===== config.mk =====
export PLATFORM = ihp-sg13g2
export DESIGN_NAME = fetch_sequencer
export DESIGN_NICKNAME = d
export VERILOG_FILES = /design/src/rtl/fetch_pkg.sv /design/src/rtl/wait_counter.sv /design/src/rtl/fetch_sequencer.sv
export SDC_FILE = /design/constraint.sdc
export NUM_CORES = 1
export LEC_CHECK = 0
export BUFFER_PORTS_ARGS = -buffer_cell sg13g2_buf_1
export CORE_AREA = 20 20 83 86
export CTS_BUF_LIST = sg13g2_buf_4 sg13g2_buf_8
export DETAILED_ROUTE_END_ITERATION = 7
export DIE_AREA = 0 0 103 106
export GPL_TIMING_DRIVEN = 0
export MAX_ROUTING_LAYER = Metal4
export SLEW_MARGIN = 10
export SYNTH_ARGS = -nofsm -noshare
export SYNTH_HDL_FRONTEND = slang
export SYNTH_SLANG_ARGS = --single-unit

===== constraint.sdc =====
create_clock -name clk0 -period 0.8 [get_ports clk0]
set_input_delay 0.12 -clock clk0 [delete_from_list [all_inputs] [get_ports clk0]]
set_output_delay 0.12 -clock clk0 [all_outputs]
set_load 0.02 [all_outputs]

===== src/rtl/fetch_pkg.sv =====
// Shared definitions for the RiSC-16 fetch sequencer: default widths,
// reset fetch address and the sequencer state encoding.
package fetch_pkg;

    localparam int ADDR_W_DEF   = 6;
    localparam int WAIT_W_DEF   = 2;
    localparam int RESET_PC_DEF = 0;

    typedef enum logic [1:0] {
        IDLE   = 2'd0,
        FETCH  = 2'd1,
        VALID  = 2'd2,
        HALTED = 2'd3
    } state_e;

endpackage


===== src/rtl/wait_counter.sv =====
// Memory wait-state counter. On load it captures the requested wait count
// and restarts from zero; while enabled it counts up and stops at the
// latched value. done is decoded from registers only.
module wait_counter
    import fetch_pkg::*;
#(
    parameter int WAIT_W = WAIT_W_DEF
) (
    input  logic              clk,
    input  logic              rst_n,
    input  logic              load,
    input  logic              en,
    input  logic [WAIT_W-1:0] wait_in,
    output logic              done
);

    logic [WAIT_W-1:0] cnt_q;
    logic [WAIT_W-1:0] cnt_d;
    logic [WAIT_W-1:0] wlat_q;
    logic [WAIT_W-1:0] wlat_d;

    assign done = (cnt_q == wlat_q);

    // Next count: load restarts a fetch, otherwise count up until done.
    always_comb begin
        cnt_d  = cnt_q;
        wlat_d = wlat_q;
        if (load) begin
            wlat_d = wait_in;
            cnt_d  = '0;
        end else if (en && !done) begin
            cnt_d = cnt_q + WAIT_W'(1);
        end
    end

    // Counter and latched wait-count registers.
    always_ff @(posedge clk or negedge rst_n) begin
        if (!rst_n) begin
            cnt_q  <= '0;
            wlat_q <= '0;
        end else begin
            cnt_q  <= cnt_d;
            wlat_q <= wlat_d;
        end
    end

endmodule


===== src/rtl/fetch_sequencer.sv =====
// Instruction-fetch sequencer: owns the PC, holds each fetch for a
// programmable number of wait states, presents the word to decode and
// handles redirects and halt/restart.
//
// Handshake: fetch_valid is high for as long as a word is presented and
// fetch_pc/imem_addr stay constant meanwhile; the word is issued on a rising
// edge where fetch_valid and issue_ready are both high. fetch_valid never
// depends combinationally on issue_ready.
module fetch_sequencer
    import fetch_pkg::*;
#(
    parameter int ADDR_W   = ADDR_W_DEF,
    parameter int WAIT_W   = WAIT_W_DEF,
    parameter int RESET_PC = RESET_PC_DEF
) (
    input  logic              clk0,
    input  logic              reset,
    input  logic [WAIT_W-1:0] wait_cycle,
    input  logic              issue_ready,
    input  logic              redirect_valid,
    input  logic [ADDR_W-1:0] redirect_addr,
    input  logic              halt,
    output logic [ADDR_W-1:0] imem_addr,
    output logic              imem_en,
    output logic              fetch_valid,
    output logic [ADDR_W-1:0] fetch_pc,
    output logic              halted,
    output logic [1:0]        state_dbg
);

    state_e            state_q;
    state_e            state_d;
    logic [ADDR_W-1:0] pc_q;
    logic [ADDR_W-1:0] pc_d;
    logic              wc_load;
    logic              wc_en;
    logic              wc_done;

    wait_counter #(
        .WAIT_W (WAIT_W)
    ) u_wait_counter (
        .clk     (clk0),
        .rst_n   (reset),
        .load    (wc_load),
        .en      (wc_en),
        .wait_in (wait_cycle),
        .done    (wc_done)
    );

    // Next state and PC. Redirect wins over everything outside IDLE; every
    // transition into FETCH (including a redirect while already fetching)
    // reloads the wait counter so the new fetch gets a full wait period.
    always_comb begin
        state_d = state_q;
        pc_d    = pc_q;
        wc_load = 1'b0;
        wc_en   = 1'b0;
        unique case (state_q)
            IDLE: begin
                state_d = FETCH;
                wc_load = 1'b1;
            end
            FETCH: begin
                if (redirect_valid) begin
                    pc_d    = redirect_addr;
                    state_d = FETCH;
                    wc_load = 1'b1;
                end else if (wc_done) begin
                    state_d = VALID;
                end else begin
                    wc_en = 1'b1;
                end
            end
            VALID: begin
                if (redirect_valid) begin
                    pc_d    = redirect_addr;
                    state_d = FETCH;
                    wc_load = 1'b1;
                end else if (issue_ready) begin
                    pc_d = pc_q + ADDR_W'(1);
                    if (halt) begin
                        state_d = HALTED;
                    end else begin
                        state_d = FETCH;
                        wc_load = 1'b1;
                    end
                end
            end
            HALTED: begin
                if (redirect_valid) begin
                    pc_d    = redirect_addr;
                    state_d = FETCH;
                    wc_load = 1'b1;
                end
            end
            default: begin
                state_d = IDLE;
            end
        endcase
    end

    // State and PC registers.
    always_ff @(posedge clk0 or negedge reset) begin
        if (!reset) begin
            state_q <= IDLE;
            pc_q    <= ADDR_W'(RESET_PC);
        end else begin
            state_q <= state_d;
            pc_q    <= pc_d;
        end
    end

    // Outputs come straight from registers or a decode of the state.
    assign imem_addr   = pc_q;
    assign fetch_pc    = pc_q;
    assign imem_en     = (state_q == FETCH);
    assign fetch_valid = (state_q == VALID);
    assign halted      = (state_q == HALTED);
    assign state_dbg   = state_q;

endmodule

# [Yosys cells after proc, flatten, opt, wreduce, memory -nomap -nowiden]
# Index checks and enable logic that the tools add are counted.
# Widths: inputs -> output; s select.
[op_classes] n_addsub=2 n_mux=21 reduce_logical=8 n_mul=0 div_mod_pow=0 order_cmp=0 shift=0 bitwise_logic=0 eq_ne=8
[ops] cell="$mux 6" n=3
[ops] cell="$mux 2" n=8
[ops] cell="$pmux 6 s2" n=1
[ops] cell="$pmux 2 s4" n=1
[ops] cell="$mux 1" n=7
[ops] cell="$add 6x1->6 const B" n=1
[ops] cell="$reduce_and 3->1" n=2
[ops] cell="$eq 2x2->1 const B" n=2
[ops] cell="$reduce_bool 2->1" n=2
[ops] cell="$ne 3x2->1 const B" n=1
[ops] cell="$ne 3x3->1 const B" n=1
[ops] cell="$pmux 1 s3" n=1
[ops] cell="$add 2x1->2 const B" n=1
[ops] cell="$eq 2x1->1 const B" n=1
[ops] cell="$eq 2x2->1" n=1
[ops] cell="$logic_not 2->1" n=1
[ops] cell="$ne 2x1->1 const B" n=1
[ops] cell="$ne 2x2->1 const B" n=1
[ops] cell="$reduce_or 2->1" n=1
[ops] cell="$logic_and 1x1->1" n=1
[ops] cell="$logic_not 1->1" n=1
[word_totals] mem_bits_rw=0 input_bits=13 output_inout_bits=17 latch_bits=0 rom_bits=0 wordCells=43 memories=0 ff_bits=12

# [Longest topological paths before layout]
# Gate-level depths: netlist of the first run.
[logic_depth] ltp_word=7 mapped_depth=5 depth_no_buf=5

# [Cells and area by module]
# Synthesis of the first run repeated with hierarchy kept, for this count alone.
[hier_totals] hier_cells=85 hier_area_um2=1320.7
[modules_own_cells] mod="fetch_sequencer" instances=1 area_each_um2=943.3 cells_per_inst=66 seq_area_each_um2=391.9
[modules_own_cells] mod="wait_counter" instances=1 area_each_um2=377.4 cells_per_inst=19 seq_area_each_um2=196.0

# [Worst setup path before layout of the first run]
# OpenSTA, ideal clock, no wires.
[synth_path] path_type="reg2reg" startpoint="register pc_q[0], in the netlist fetch_pc[0]" endpoint="register pc_q[5], in the netlist fetch_pc[5]" arrival_time_ns=0.829 path_buffers=0 synth_period_minus_slack_ns=0.956 path_stages_with_launch=5 setup_slack_ns=-0.156 setup_time_ns=0.127 path_cell_list="dfrbpq_1 -> and4_2 -> nand4_1 -> o21ai_1 -> a22oi_1"
[synth_via] elab_chain_cells=4
[synth_rtl] item="start: declaration" line="fetch_sequencer.sv:33" text="logic [ADDR_W-1:0] pc_q;"
[synth_rtl] item="start signal: assignment" line="fetch_sequencer.sv:106" text="pc_q <= ADDR_W'(RESET_PC);"
[synth_rtl] item="start signal: assignment" line="fetch_sequencer.sv:109" text="pc_q <= pc_d;"
[synth_rtl] item="$add 6x1->6" line="fetch_sequencer.sv:80" text="pc_d = pc_q + ADDR_W'(1);"
[synth_rtl] item="$mux 6" line="fetch_sequencer.sv:79" text="end else if (issue_ready) begin"
[synth_rtl] item="$mux 6" line="fetch_sequencer.sv:75" text="if (redirect_valid) begin"
[synth_rtl] item="$pmux 6 s2" line="fetch_sequencer.sv:58" text="unique case (state_q)"
# Every way passes these cells. The select of a mux whose other input is x is not followed.
# A chain may end at the register's enable or synchronous reset.

# [Worst setup path in the final report of the first run]
[layout_path] startpoint="register pc_q[3], in the netlist fetch_pc[3]" endpoint="register pc_q[5], in the netlist fetch_pc[5]"
# Same word-level chain as after synthesis.

==> results of run 1 <==
-- layer usage --
layer,part of all wire,track usage
Metal4,0.017,0
Metal2,0.50,0.09885
Metal3,0.48,0.06221
Metal5,0,-
-- synth_stat cells (all sizes together) --
cell type  number
nor2            5
a21oi           3
xnor2           2
nand3b          1
inv             8
a221oi          1
nor3            2
and2            3
buf             7
nand3           5
nand2b          4
a22oi           4
nor2b           1
mux2            4
a21o            2
nand2           3
and4            1
nand4           3
and3            1
o21ai           9
dfrbpq         12
-- critical path, delay by kind of cell, from the launching register on --
family	cells	cell delay, ns
and+or+nand+nor	2	0.35
DFF	1	0.20
AOI/OAI and AO/OA	2	0.20
-- registers in the layout (all words and copies together) (netlist names) --
register	cells
u_wait_counter.cnt_q	2
state_dbg	2
u_wait_counter.wlat_q	2
fetch_pc	6
-- power breakdown --
group	switching, mW	internal (mW)
Combinational	0.493	0.474
Clock	0.125	0.142
Sequential	0.0962	1.04
-- per-stage QoR --
step / std cells / util / setup TNS [ns]
4_1_cts: 129 / 0.4630 / -0.2772
6_report: 133 / 0.4760 / -0.3444
3_5_place_dp: 115 / 0.4130 / -2.455
5_1_grt: 133 / 0.4760 / -0.9612
2_1_floorplan: 81 / - / -0.06805
3_3_place_gp: 110 / 0.4034 / -0.2543
-- area by class of cell --
type,instances,area [um^2]
timing repair buffer,48,430.0
clock buffer,3,43.55
fill,244,1978
buffer,7,68.95
clock inverter,1,5.443
inverter,8,61.69
sequential,12,598.8
multi-input combinational,54,587.9
-- cell families after synthesis --
| kind of cell | count (synthesis) |
|---|---|
| mux | 4 |
| flops | 12 |
| buf+inv | 15 |
| xor+xnor | 2 |
| compound gates | 19 |
| simple gates | 29 |
-- repair_timing --
action / 4_1_cts / 5_1_grt
setup endpoints to repair: 8 / 15
resized for setup: 16 / 6
hold buffers: 0 / 0
setup buffers: 10 / 5
pin swaps: 8 / 4
-- path summary, 6_finish.rpt --
| path | startpoint | slack, ns | endpoint | depth (start not counted) |
|---|---|---|---|---|
| min | wait_cycle[1] | 0.13 | u_wait_counter.wlat_q[1]$_DFFE_PN0P_ | 2 |
| min in group asynchronous | reset | 0.30 | fetch_pc[3]$_DFFE_PN0P_ | 2 |
| max reg2reg | fetch_pc[3]$_DFFE_PN0P_ | -0.08 | fetch_pc[5]$_DFFE_PN0P_ | 4 |
| max in group asynchronous | reset | 0.39 | fetch_pc[1]$_DFFE_PN0P_ | 2 |
| min reg2reg | fetch_pc[5]$_DFFE_PN0P_ | 0.32 | fetch_pc[5]$_DFFE_PN0P_ | 2 |
| max | fetch_pc[3]$_DFFE_PN0P_ | -0.08 | fetch_pc[5]$_DFFE_PN0P_ | 4 |
==> flow_metrics.py, run 1 <==
metrics = {
    "cells_and_area": {
        "layout_commonest_cell": "buf_1",
        "final_layout_size_suffix_gt1_frac": 0.2481,
        "layout.nets": 147,
        "num_antenna_cells": 0,
        "final_area_um2": 1796,
        "syn2layout_area_growth_pct": 39.63,
        "final_cell_mix": "buf_1 (40), buf_2 (10), o21ai_1 (9)",
    },
    "timing": {
        "hold_violations": 0,
        "slew_viol_final": 0,
        "slew_headroom": 0.9047,
        "fin_skew_ns": 0.003405,
        "final.period_utilization": 1.104,
        "setup_viol": 10,
        "drv_fanout": 0,
        "layout_min_cycle_time_ns": 0.8835,
        "rsz0062_at_grt": "true",
        "worst_pin_slew_ns": 0.2390,
        "layout_setup_ws_ns": -0.08348,
        "max_freq_mhz": 1132,
        "whs_ns": 0.1329,
    },
    "die": {
        "initial_core_util": 0.3409,
        "taps": 0,
        "num_rows": 16,
        "io_pins": 30,
        "die_width_um": 103,
        "die_area_um2": 10920,
        "core_region_area_um2": 3774,
        "die_y_um": 106,
    },
    "setup_path": {
        "setup.worst_path.class": "reg2reg",
        "arrival_ns": 0.94,
        "end_kind": "flip-flop",
        "cp_slowest_cell": "dfrbpq_2",
        "critPathRequiredTime_ns": 0.85,
        "critPathLaunchType": "flip-flop",
        "max_stage_delay_ns": 0.20,
        "crit_chain": "and4_2 > nand4_1 > o21ai_1 > a22oi_1",
        "crit_fanout": 4,
    },
    "global_route": {
        "grt_pass1_vias": 717,
        "grt_max_degree": 9,
        "grt_pass1_wl_um": 4644,
        "grt_overflow": 0,
        "antenna_found_initial": 0,
        "gr-usage-all-layers": 0.05468,
    },
    "place": {
        "place_congestion": 0.6506,
        "numPortBuffers": 29,
        "hpwl_um": 2407,
        "placed_area_um2": 1559,
        "pre_cts_slack_ns": -0.4015,
    },
    "outcome": {
        "violations": "setup timing",
        "status": "finished, violations left",
    },
    "routing": {
        "wl_metal4_um": 51,
        "drtAntennaViolNets": 0,
        "vias_per_cell": 5.406,
        "wl_metal2_um": 1517,
        "drtIter0Drc": 25,
        "drc": 0,
        "wl_per_cell_um": 22.60,
        "vias": 719,
        "routed_wl_um": 3006,
        "metal3_length_um": 1438,
        "firstDrtPassIters": 4,
    },
    "yosys": {
        "synthXorXnorAreaFrac": 0.02257,
        "syn_nets": 94,
        "ys_seq_area_frac": 0.4570,
        "synth.area.top_cells": "dfrbpq_1 (46%), o21ai_1 (6.3%), mux2_1 (5.6%), nand3_1 (3.5%), buf_1 (3.4%)",
        "synth-simple-area-share": 0.2215,
        "synth.top_cell.area_share": 0.4570,
        "muxShareOfSynthArea": 0.05642,
        "ys_seq_elements": 12,
        "synth_area_per_cell_um2": 15.88,
        "synth_area_um2": 1286,
        "synth_cell_types": 28,
        "synth_compound_area_frac": 0.1536,
        "synth_comb_area_leader": "simple AND/OR/NAND/NOR gates",
        "syn_inst": 81,
        "yosysWarnings": 1,
        "synth_largest_area_cell": "dfrbpq_1",
    },
    "clock_network": {
        "clk_path_buf_depth": 2,
        "cts_max_level": 1,
        "insertion_delay_ns": 0.17,
        "cts_tree": "built",
        "cts.sinks": 12,
        "root_buffer": "buf_4",
        "numCtsBuffers": 3,
        "clkTransAtPathRegs_ns": 0.05,
    },
    "run": {
        "maxCapViolCount": 0,
    },
    "power": {
        "power.total_mw": 2.369,
        "power.density_nw_per_um2": 1319,
        "p_leak_nw": 132.0,
        "peakVddDrop_uv": 8426,
    },
    "hold_path": {
        "min_path_type": "in2reg",
    },
}
Power figures use the tool's default switching activity.
==> run 2: changes to the inputs <==
Settings changed: CORE_AREA 20 20 83 86 to 17 17 80 83, DIE_AREA 0 0 103 106 to 0 0 97 100.
==> run 2 against run 1 <==
Effect of this change: the flow still finishes with violations (setup timing); first-iteration DRC count grew to 4.1 times the previous value; routed wire length is 4.7% higher; clock power rose by 7.5%; clock skew shrank 0.0013 ns; critical path type unchanged; critical endpoint is now fetch_pc[2]$_DFFE_PN0P_; highest routed layer unchanged.
==> flow_metrics.py, run 2 (same netlist as run 1, synthesis figures left out) <==
metrics = {
    "timing": {
        "final.period_utilization": 1.123,
        "setup_viol": 13,
        "rsz0062_at_grt": "true",
        "layout_min_cycle_time_ns": 0.8986,
        "hold_violations": 0,
        "layout_setup_ws_ns": -0.09862,
        "slew_viol_final": 0,
        "max_freq_mhz": 1113,
        "drv_fanout": 0,
        "slew_headroom": 0.9025,
        "tns_ns": -0.6360,
        "worst_pin_slew_ns": 0.2444,
        "fin_skew_ns": 0.002143,
    },
    "global_route": {
        "grt_pass1_vias": 710,
        "grt_pass1_wl_um": 4730,
        "grt_max_degree": 9,
        "grt_overflow": 0,
        "antenna_found_initial": 0,
        "gr-usage-all-layers": 0.06623,
    },
    "cells_and_area": {
        "final_cell_mix": "buf_1 (42), o21ai_1 (9), buf_2 (9)",
        "largest_reg_flops": 6,
        "n_fill_cell": 240,
        "final_layout_size_suffix_gt1_frac": 0.2574,
        "multiInputGateArea_um2": 587.9,
        "post-route-util": 0.4904,
        "seqCellArea_um2": 600.6,
        "layout_commonest_cell": "buf_1",
        "num_antenna_cells": 0,
        "layout.nets": 150,
        "final_area_um2": 1851,
        "syn2layout_area_growth_pct": 43.86,
    },
    "power": {
        "switchingPower_mw": 0.7454,
        "combPwrFrac": 0.412,
        "clockPowerShare": 0.118,
        "peakVddDrop_uv": 8753,
        "cell_internal_pwr_mw": 1.689,
        "power_frac_seq": 0.470,
        "power.total_mw": 2.435,
        "p_leak_nw": 129.3,
        "swShare": 0.3062,
        "power.density_nw_per_um2": 1316,
    },
    "setup_path": {
        "critPathRequiredTime_ns": 0.84,
        "cp_slowest_cell": "dfrbpq_2",
        "crit_chain": "buf_1 > nor2_1 > a21oi_2 > buf_2 > a21o_1 > a221oi_1",
        "end_kind": "flip-flop",
        "critPathBufInv": 2,
        "arrival_ns": 0.94,
        "setup.worst_path.class": "reg2reg",
        "crit_family": "compound AO/OA/AOI/OAI gates",
        "max_stage_delay_ns": 0.20,
        "critPathLaunchType": "flip-flop",
        "crit_fanout": 4,
    },
    "clock_network": {
        "insertion_delay_ns": 0.18,
        "clkTransAtPathRegs_ns": 0.05,
        "numCtsBuffers": 3,
        "clk_path_buf_depth": 2,
        "holdBufCountCts": 0,
        "cts.sinks": 12,
        "root_buffer": "buf_4",
        "cts_tree": "built",
        "cts_max_level": 1,
    },
    "routing": {
        "wl_per_cell_um": 23.15,
        "vias": 747,
        "routed_wl_um": 3148,
        "drtAntennaViolNets": 0,
        "drtIter0Drc": 103,
        "firstDrtPassIters": 4,
        "vias_per_cell": 5.493,
        "drc": 0,
    },
    "place": {
        "hpwl_um": 2255,
        "placed_area_um2": 1559,
        "numPortBuffers": 29,
        "place_congestion": 0.6093,
        "pre_cts_slack_ns": -0.3856,
    },
    "die": {
        "initial_core_util": 0.3409,
        "io_pins": 30,
        "die_area_um2": 9700,
        "core_region_area_um2": 3774,
        "taps": 0,
        "num_rows": 16,
        "die_width_um": 97,
        "die_y_um": 100,
    },
    "run": {
        "maxCapViolCount": 0,
    },
    "hold_path": {
        "min_path_type": "in2reg",
    },
    "outcome": {
        "violations": "setup timing",
        "status": "finished, violations left",
    },
}
-- run 2: changes by cell type in the layout (fill, tap and decap cells not counted), sizes merged --
cell / before / now
buf: 58 / 61
-- run 2: routing by layer --
layer / wire, um / vias to the layer above / track usage
Metal1: - / 399 / -
Metal2: 1658 / 333 / 0.1209
Metal3: 1441 / 15 / 0.07444
Metal4: 48 / 0 / 0
Metal5: 0 / - / -
-- run 2: final timing paths --
path / from / end / slack, ns / cells past startpoint
min in group asynchronous: reset / fetch_pc[4]$_DFFE_PN0P_ / 0.27 / 2
worst min register to register: fetch_pc[5]$_DFFE_PN0P_ / fetch_pc[5]$_DFFE_PN0P_ / 0.32 / 2
worst min-delay path: wait_cycle[1] / u_wait_counter.wlat_q[1]$_DFFE_PN0P_ / 0.13 / 2
worst max register to register: state_dbg[0]$_DFFE_PN0P_ / fetch_pc[2]$_DFFE_PN0P_ / -0.1 / 6
max in group asynchronous: reset / fetch_pc[1]$_DFFE_PN0P_ / 0.39 / 2
worst max-delay path: state_dbg[0]$_DFFE_PN0P_ / fetch_pc[2]$_DFFE_PN0P_ / -0.1 / 6
-- run 2: cell type report --
cell class | count | area share
Clock inverter | 1 | 0.002941
Timing Repair Buffer | 51 | 0.2618
Buffer | 7 | 0.03627
Clock buffer | 3 | 0.02353
Inverter | 8 | 0.03333
Sequential cell | 12 | 0.3245
Multi-Input combinational cell | 54 | 0.3176
-- run 2: power groups by stage --
stage	logic, mW	registers [mW]	clock network, mW
2_1_floorplan	0.455	1.21	0
3_3_place_gp	0.719	1.16	0
3_5_place_dp	0.766	1.15	0
4_1_cts	0.884	1.15	0.288
5_1_grt	1.09	1.16	0.313
6_report	1.00	1.14	0.287
-- run 2: through the flow --
| step | hold WS, ns | cells |
|---|---|---|
| global placement | 0.2977 | 110 |
| floorplan | 0.2152 | 81 |
| global route | 0.1232 | 136 |
| detailed placement | 0.3080 | 115 |
| finish | 0.1276 | 136 |
| CTS | 0.1287 | 129 |
-- run 2: repair_timing --
item | 4_1_cts | 5_1_grt
setup buffers | 10 | 8
gates resized for setup | 14 | 12
setup endpoints to repair | 13 | 16
pin swaps | 10 | 4
